File: config.mk
export PLATFORM = asap7
export DESIGN_NAME = pipelined_adder_flat
export DESIGN_NICKNAME = d
export VERILOG_FILES = /design/src/rtl/pipelined_adder_if.sv /design/src/rtl/pipelined_adder.sv /design/src/flat_wrapper.sv
export SDC_FILE = /design/constraint.sdc
export NUM_CORES = 1
export LEC_CHECK = 0
export BUFFER_PORTS_ARGS = -buffer_cell BUFx4_ASAP7_75t_R
export CAP_MARGIN = 5
export CORE_ASPECT_RATIO = 0.9
export CORE_UTILIZATION = 35
export CORNER = TC
export CTS_BUF_LIST = BUFx4_ASAP7_75t_R BUFx8_ASAP7_75t_R
export DETAILED_ROUTE_END_ITERATION = 7
export PLACE_DENSITY = 0.55
export SYNTH_ARGS = -nofsm -noshare
export SYNTH_HDL_FRONTEND = slang
export SYNTH_SLANG_ARGS = --single-unit
File: constraint.sdc
# times in ps, capacitances in fF
create_clock -name clk -period 560 [get_ports clk]
set_input_delay 112 -clock clk [delete_from_list [all_inputs] [get_ports clk]]
set_output_delay 112 -clock clk [all_outputs]
set_load 2 [all_outputs]
File: src/rtl/pipelined_adder_if.sv
// Handshake and data bundle for pipelined_adder.
//   in_valid/in_ready     : operand beat handshake (a, b, cin, sub)
//   out_valid/out_ready   : result beat handshake (s, cout, ovf)
// modport slave  : the adder side
// modport master : the side that issues operands and consumes results
interface pipelined_adder_if #(
  parameter int unsigned WIDTH = 16
) ();
  logic             in_valid;
  logic             in_ready;
  logic [WIDTH-1:0] a;
  logic [WIDTH-1:0] b;
  logic             cin;
  logic             sub;
  logic             out_valid;
  logic             out_ready;
  logic [WIDTH-1:0] s;
  logic             cout;
  logic             ovf;

  modport slave (
    input  in_valid, a, b, cin, sub, out_ready,
    output in_ready, out_valid, s, cout, ovf
  );

  modport master (
    output in_valid, a, b, cin, sub, out_ready,
    input  in_ready, out_valid, s, cout, ovf
  );
endinterface

File: src/rtl/pipelined_adder.sv
// Pipelined two's-complement adder/subtractor.
// The carry chain is cut into CHUNK-bit slices, one register stage per slice, behind an
// operand register. A beat accepted at edge t is presented at the output after edge
// t+STAGES. The whole pipeline stalls while a result is offered but not taken.
// Ports:
//   clk  : rising-edge clock
//   rst  : asynchronous active-high reset
//   bus  : pipelined_adder_if.slave (in_valid/in_ready/a/b/cin/sub,
//          out_valid/out_ready/s/cout/ovf)
// WIDTH must be a positive multiple of CHUNK.
module pipelined_adder #(
  parameter int unsigned WIDTH = 16,
  parameter int unsigned CHUNK = 4
) (
  input logic              clk,
  input logic              rst,
  pipelined_adder_if.slave bus
);
  localparam int unsigned STAGES = WIDTH / CHUNK;

  // Index 0 is the operand register; index k (1..STAGES) is the register after slice k-1.
  logic [STAGES:0]  vld_q, vld_d;
  logic [STAGES:0]  cy_q, cy_d;
  // Skew registers: post-inversion operands travelling towards their own slice.
  logic [WIDTH-1:0] opa_q [STAGES];
  logic [WIDTH-1:0] opa_d [STAGES];
  logic [WIDTH-1:0] opb_q [STAGES];
  logic [WIDTH-1:0] opb_d [STAGES];
  // Deskew registers: resolved low slices travelling with the carry. sum_q[0] stays zero.
  logic [WIDTH-1:0] sum_q [STAGES+1];
  logic [WIDTH-1:0] sum_d [STAGES+1];
  logic [CHUNK:0]   slice_sum [STAGES];
  logic             ovf_q, ovf_d;
  logic             stall;

  assign stall = vld_q[STAGES] && !bus.out_ready;

  always_comb begin
    // Operand register: subtraction is a + ~b + 1, so cin is ignored in sub mode.
    opa_d[0] = bus.a;
    opb_d[0] = bus.sub ? ~bus.b : bus.b;
    cy_d[0]  = bus.sub | bus.cin;
    vld_d[0] = bus.in_valid;
    sum_d[0] = '0;

    for (int k = 1; k < STAGES; k++) begin
      opa_d[k] = opa_q[k-1];
      opb_d[k] = opb_q[k-1];
    end

    for (int k = 1; k <= STAGES; k++) begin
      slice_sum[k-1] = {1'b0, opa_q[k-1][(k-1)*CHUNK +: CHUNK]}
                     + {1'b0, opb_q[k-1][(k-1)*CHUNK +: CHUNK]}
                     + {{CHUNK{1'b0}}, cy_q[k-1]};
      sum_d[k] = sum_q[k-1];
      sum_d[k][(k-1)*CHUNK +: CHUNK] = slice_sum[k-1][CHUNK-1:0];
      cy_d[k]  = slice_sum[k-1][CHUNK];
      vld_d[k] = vld_q[k-1];
    end

    // Same-sign operands producing a different-sign result.
    ovf_d = (opa_q[STAGES-1][WIDTH-1] == opb_q[STAGES-1][WIDTH-1]) &&
            (sum_d[STAGES][WIDTH-1] != opa_q[STAGES-1][WIDTH-1]);
  end

  always_ff @(posedge clk or posedge rst) begin
    if (rst) begin
      vld_q <= '0;
      cy_q  <= '0;
      ovf_q <= 1'b0;
      for (int k = 0; k < STAGES; k++) begin
        opa_q[k] <= '0;
        opb_q[k] <= '0;
      end
      for (int k = 0; k <= STAGES; k++) begin
        sum_q[k] <= '0;
      end
    end else if (!stall) begin
      vld_q <= vld_d;
      cy_q  <= cy_d;
      ovf_q <= ovf_d;
      for (int k = 0; k < STAGES; k++) begin
        opa_q[k] <= opa_d[k];
        opb_q[k] <= opb_d[k];
      end
      for (int k = 0; k <= STAGES; k++) begin
        sum_q[k] <= sum_d[k];
      end
    end
  end

  assign bus.in_ready  = !stall;
  assign bus.out_valid = vld_q[STAGES];
  assign bus.s         = sum_q[STAGES];
  assign bus.cout      = cy_q[STAGES];
  assign bus.ovf       = ovf_q;

endmodule
File: src/flat_wrapper.sv
// flat-port wrapper written by rule: the top's interface ports become plain ports
module pipelined_adder_flat 
#(
  parameter int unsigned WIDTH = 16,
  parameter int unsigned CHUNK = 4
)
  (clk, rst, bus_in_valid, bus_a, bus_b, bus_cin, bus_sub, bus_out_ready, bus_in_ready, bus_out_valid, bus_s, bus_cout, bus_ovf);
  pipelined_adder_if #(.WIDTH(WIDTH)) bus_i ();
  input logic clk;
  input logic rst;
  input wire logic [$bits(bus_i.in_valid)-1:0] bus_in_valid;
  input wire logic [$bits(bus_i.a)-1:0] bus_a;
  input wire logic [$bits(bus_i.b)-1:0] bus_b;
  input wire logic [$bits(bus_i.cin)-1:0] bus_cin;
  input wire logic [$bits(bus_i.sub)-1:0] bus_sub;
  input wire logic [$bits(bus_i.out_ready)-1:0] bus_out_ready;
  output wire logic [$bits(bus_i.in_ready)-1:0] bus_in_ready;
  output wire logic [$bits(bus_i.out_valid)-1:0] bus_out_valid;
  output wire logic [$bits(bus_i.s)-1:0] bus_s;
  output wire logic [$bits(bus_i.cout)-1:0] bus_cout;
  output wire logic [$bits(bus_i.ovf)-1:0] bus_ovf;
  assign bus_i.in_valid = bus_in_valid;
  assign bus_i.a = bus_a;
  assign bus_i.b = bus_b;
  assign bus_i.cin = bus_cin;
  assign bus_i.sub = bus_sub;
  assign bus_i.out_ready = bus_out_ready;
  assign bus_in_ready = bus_i.in_ready;
  assign bus_out_valid = bus_i.out_valid;
  assign bus_s = bus_i.s;
  assign bus_cout = bus_i.cout;
  assign bus_ovf = bus_i.ovf;
  pipelined_adder #(.WIDTH(WIDTH), .CHUNK(CHUNK)) u_core (.clk(clk), .rst(rst), .bus(bus_i));
endmodule
-- Word level (Yosys, flattened, before mapping)
Index checks and enable logic that the tools add are counted.
- bitwise operators: 2
- equality and inequality tests: 2
- add/subtract/negate cells: 8
- multiplexer cells: 1
- reductions and logical operators: 4
- operators with widths (operator ; count):
    4-bit by 4-bit adder with 5-bit output ; 4
    5-bit by 1-bit adder with 5-bit output ; 4
    16-bit two-way mux ; 1
    16-bit inverter ; 1
    1-bit logical AND ; 2
    1-bit logical NOT ; 2
    1-bit equality test ; 1
    1-bit != test ; 1
    1-bit OR ; 1
- logic and storage cells: 32
- register bits: 179

-- Depth between registers and ports, before layout
- depth after elaboration: 4
- mapped depth: 8
- gate-level depth less buffers: 8

-- Least setup slack after synthesis
Ideal clock, no wire load.
- path type: input -> output
- start: input bus_out_ready
- end: output bus_in_ready
- path buffers: 2
- required time: 448.0 ps
- setup slack: 244.1 ps
- stages on the path: 4
- data arrival time: 203.9 ps
- path through: NOR2x2 -> INVx2 -> BUFx2 -> BUFx4f
- longest elaborated chain between the ends: 3
- RTL lines (what ; line ; source):
    start, declared ; flat_wrapper.sv:16 ; input wire logic [$bits(bus_i.out_ready)-1:0] bus_out_ready;
    1-bit logical NOT ; pipelined_adder.sv:36 ; assign stall = vld_q[STAGES] && !bus.out_ready;
    1-bit logical AND ; pipelined_adder.sv:36 ;
    1-bit logical NOT ; -- ;
    end, declared ; flat_wrapper.sv:17 ; output wire logic [$bits(bus_i.in_ready)-1:0] bus_in_ready;
Every way passes these cells.

-- Worst setup path after layout
- start: register u_core.vld_q[4]
- end: output bus_in_ready
- longest elaborated chain between the ends: 2
- RTL lines (what ; line ; source):
    start, declared ; pipelined_adder.sv:22 ; logic [STAGES:0] vld_q, vld_d;
    start signal, assigned ; pipelined_adder.sv:79 ; vld_q <= vld_d;
    1-bit logical AND ; pipelined_adder.sv:36 ;
    1-bit logical NOT ; -- ;
Every way passes these cells.

==> summary.md <==
| Metric | Value |
|---|---|
| Estimated wirelength of the detail-placed design | 854 um |
| Biggest area contributors in the synthesized netlist | DFFASRHQNx1_ASAP7_75t_R (57%), AOI21x1_ASAP7_75t_R (7.7%), AND2x2_ASAP7_75t_R (6.6%) |
| Pin count of the biggest net entering global routing | between 90 and 100 |
| Worst hold-check slack | about 50 ps |
| Number of cells upsized or downsized after cts | 0 |
| Maximum fanout count along the critical path | 91 |
| Cell type with the highest aggregate area in the netlist | DFFASRHQNx1_ASAP7_75t_R |
| Clock latency at the later pin of the worst-skew pair | 80 ps |
| Global route hottest layer | M2 |
| Synth cell types | 21 |
| Path class of the lowest-slack min-delay path | flop to flop |
| Horizontal die dimension | around 19 um |
| Worst hold start | u_core.vld_q[3]$_DFFE_PP0N_ |
| Root buffer cell | BUFx4_ASAP7_75t_R |
| M2 GRT Util | 13.0% |
| Number of core rows | 55 |
| Launching point of the worst reg2reg path | u_core.vld_q[4]$_DFFE_PP0N_ |
| Count of port buffers added during placement | 57 |
| Detailed-router iteration count before antenna repair | 3 |
| Number of warnings reported in the yosys synthesis log | 1 |
| Clock-pin slew on the worst setup and hold paths | 17 ps |
| Number of clock sinks | around 130 |
| Vias in the first global route | 4769 |
| I/O pin count | 58 |
| CTS hold repair buffers | 0 |
| Count of vias placed by the detailed router | approximately 4800 |
| Register area share after synthesis | 57.3% |
| Mean cell area of the mapped netlist | 0.169 sq um |
| Overflow left after global routing | 0 |
| Nature of the critical path startpoint | flop |
| Portion of synthesized cell area occupied by the leading cell type | 57.3% |
| M3 routing resource usage after global routing | 10.5% |
| Unrepaired setup endpoints after global routing | no |
| Fraction of final layout cells sized beyond drive strength 1 | 31.5% |
| Post-route setup slack | 173 ps |
| WL final | 1320 um |
| Setup Fix Bufs, Post-CTS | 0 |
| Worst slew pin tran | 279 ps |
| Setup violators final | 0 |
| # DRC | 0 |
| VDD IR-drop max | approximately 5.6 mV |
| Post-route minimum period | 387 ps |
| Mapped Area | 86.7 sq um |
| Critical path class | flop to output pin |
| Maximum clock insertion buffer count | 2 |
| Total count of hold-check failures in the final report | 0 |
| Global-route wire length before repair | 2260 um |
| Max Freq | 2580 MHz |
| Core area | 245 sq um |
| Routed length per instance | 1.62 um |
| Max-slew violation total from the final report | 0 |
| Number of storage elements in the synthesis netlist | 131 |
| First-iteration detailed-routing DRC count | between 150 and 200 |
| # H-tree levels | 4 |
| Sort of element at the end of the critical path | output pin |
| Number of nets with antenna violations after detailed routing | 0 |
| Status | finished, final reports clean |
| Critical-path cell with the highest stage delay | DFFASRHQNx1_ASAP7_75t_R |
| Reported max-cap violation count | 0 |
| Syn Inst Count | 514 |
| CTS tree | done |
| Worst slack at placement | around 180 ps |
| Largest incremental delay on the critical path | 68 ps |
| Cell leakage power | between 60 and 70 nW |
| Area Overhead vs Synth | 20.2% |
| Skew final | 5.56 ps |
| Final core area utilization | a little over two fifths |
| Global-route track usage on M4 | between 2 and 2.5% |
| Critical Path AT | about 270 ps |
| Top library cells by usage in the layout, fill and taps aside | DFFASRHQNx1_ASAP7_75t_R (131), TIEHIx1_ASAP7_75t_R (131), AND2x2_ASAP7_75t_R (65), BUFx4_ASAP7_75t_R (58), AOI21x1_ASAP7_75t_R (57) |
| Sum Neg Setup Slack | 0 ps |
| Height of the die | 16.9 um |
| Worst-path cell chain | NOR2x2 > INVx6 > BUFx4 |
| Initial core utilization | 35.3% |
| Final cycle utilization of the critical path | 69.1% |
| Data required, critical path | 448 ps |
| Ant diodes | 0 |
| Launch point of the critical path | u_core.vld_q[4]$_DFFE_PP0N_ |
| Number of vias per cell after detailed routing | 5.83 |
| Remaining max-slew budget at the tightest pin | 12.9% |
| Total GRT Usage | 5.54% |
| Pwr dens | between 10000 and 15000 nW/um^2 |
| Nets@finish | between 700 and 800 |
| Number of buffers added by the clock tree synthesis step | 17 |
| Routability Congestion | 0.509 |
| Floorplan die area | ~310 sq um |
==> report_power, final <==
part	switching, mW	total (mW)	internal [mW]
registers	0.0809	0.529	0.448
logic	0.216	0.458	0.242
clock network	0.118	0.236	0.118
==> worst max-delay path: cells and delay by family (launching register included) <==
| family | cells | cell delay (ps) |
|---|---|---|
| simple gates | 1 | 25 |
| flops | 1 | 68 |
| buf+inv | 2 | 96 |
==> stage by stage <==
stage	total power [mW]	cell area, sq um	instances
after global routing	1.27	104	817
after floorplan	0.925	92.4	644
after CTS	1.23	104	817
after detailed placement	0.998	99.7	785
final	1.22	104	817
after global placement	0.992	99.7	785
==> final timing paths <==
check | slack (ps) | depth (start not counted) | endpoint
worst max-delay path | 173 | 3 | bus_in_ready
worst min register to register | 51 | 1 | u_core.vld_q[4]$_DFFE_PP0N_
max in group asynchronous | 320 | 3 | u_core.bus.s[0]$_DFFE_PP0N_
worst min-delay path | 51 | 1 | u_core.vld_q[4]$_DFFE_PP0N_
worst max register to register | 231 | 5 | u_core.bus.s[12]$_DFFE_PP0N_
min in group asynchronous | 55 | 2 | u_core.bus.s[4]$_DFFE_PP0N_
==> registers in the layout (all words and copies together) (netlist names) <==
register,flops
u_core.bus.ovf,1
u_core.opb_q,4
u_core.cy_q,5
u_core.vld_q,5
u_core.opb_d,36
u_core.opa_q,4
u_core.opa_d,36
u_core.bus.s,16
u_core.sum_d,24
==> cells in the mapped netlist <==
cell type,count
AND2x2_ASAP7_75t_R,65
AO21x1_ASAP7_75t_R,44
AO32x1_ASAP7_75t_R,1
AOI21x1_ASAP7_75t_R,57
BUFx2_ASAP7_75t_R,18
BUFx3_ASAP7_75t_R,11
BUFx4f_ASAP7_75t_R,1
DFFASRHQNx1_ASAP7_75t_R,131
FAx1_ASAP7_75t_R,12
INVx1_ASAP7_75t_R,44
INVx2_ASAP7_75t_R,1
MAJx2_ASAP7_75t_R,8
NAND2x1_ASAP7_75t_R,29
NOR2x1_ASAP7_75t_R,35
NOR2x2_ASAP7_75t_R,1
NOR3x1_ASAP7_75t_R,1
OA21x2_ASAP7_75t_R,29
OA22x2_ASAP7_75t_R,1
TIEHIx1_ASAP7_75t_R,1
XNOR2x2_ASAP7_75t_R,8
XOR2x2_ASAP7_75t_R,16
==> area by class of cell <==
| cell class | instances | area, sq um |
|---|---|---|
| Fill cell | 1179 | 141 |
| Sequential cell | 131 | 49.7 |
| Multi-Input combinational cell | 307 | 32.7 |
| Timing Repair Buffer | 61 | 6.34 |
| Tie cell | 131 | 5.73 |
| Tap cell | 110 | 3.21 |
| Clock buffer | 18 | 3.08 |
| Inverter | 45 | 2.08 |
| Clock inverter | 14 | 1.49 |
==> cell families after synthesis <==
family | Yosys count | synth area share (%)
AOI/OAI and AO/OA | 132 | 15.8
xor gates and xnor gates | 24 | 4.44
adders and majority gates | 20 | 4.03
buffers and inverters | 75 | 5.04
DFF | 131 | 57.3
other | 1 | 0.0504
and+or+nand+nor | 131 | 13.4
==> per-layer routing <==
layer	up-vias	routed length [um]	part of all wire, %
M7	-	0	0
M6	0	0	0
M5	0	45	3.4
M4	44	75	5.7
M3	166	617	47
M2	2728	584	44
M1	1826	-	-
Note: power is estimated with default switching activity, not from simulation.
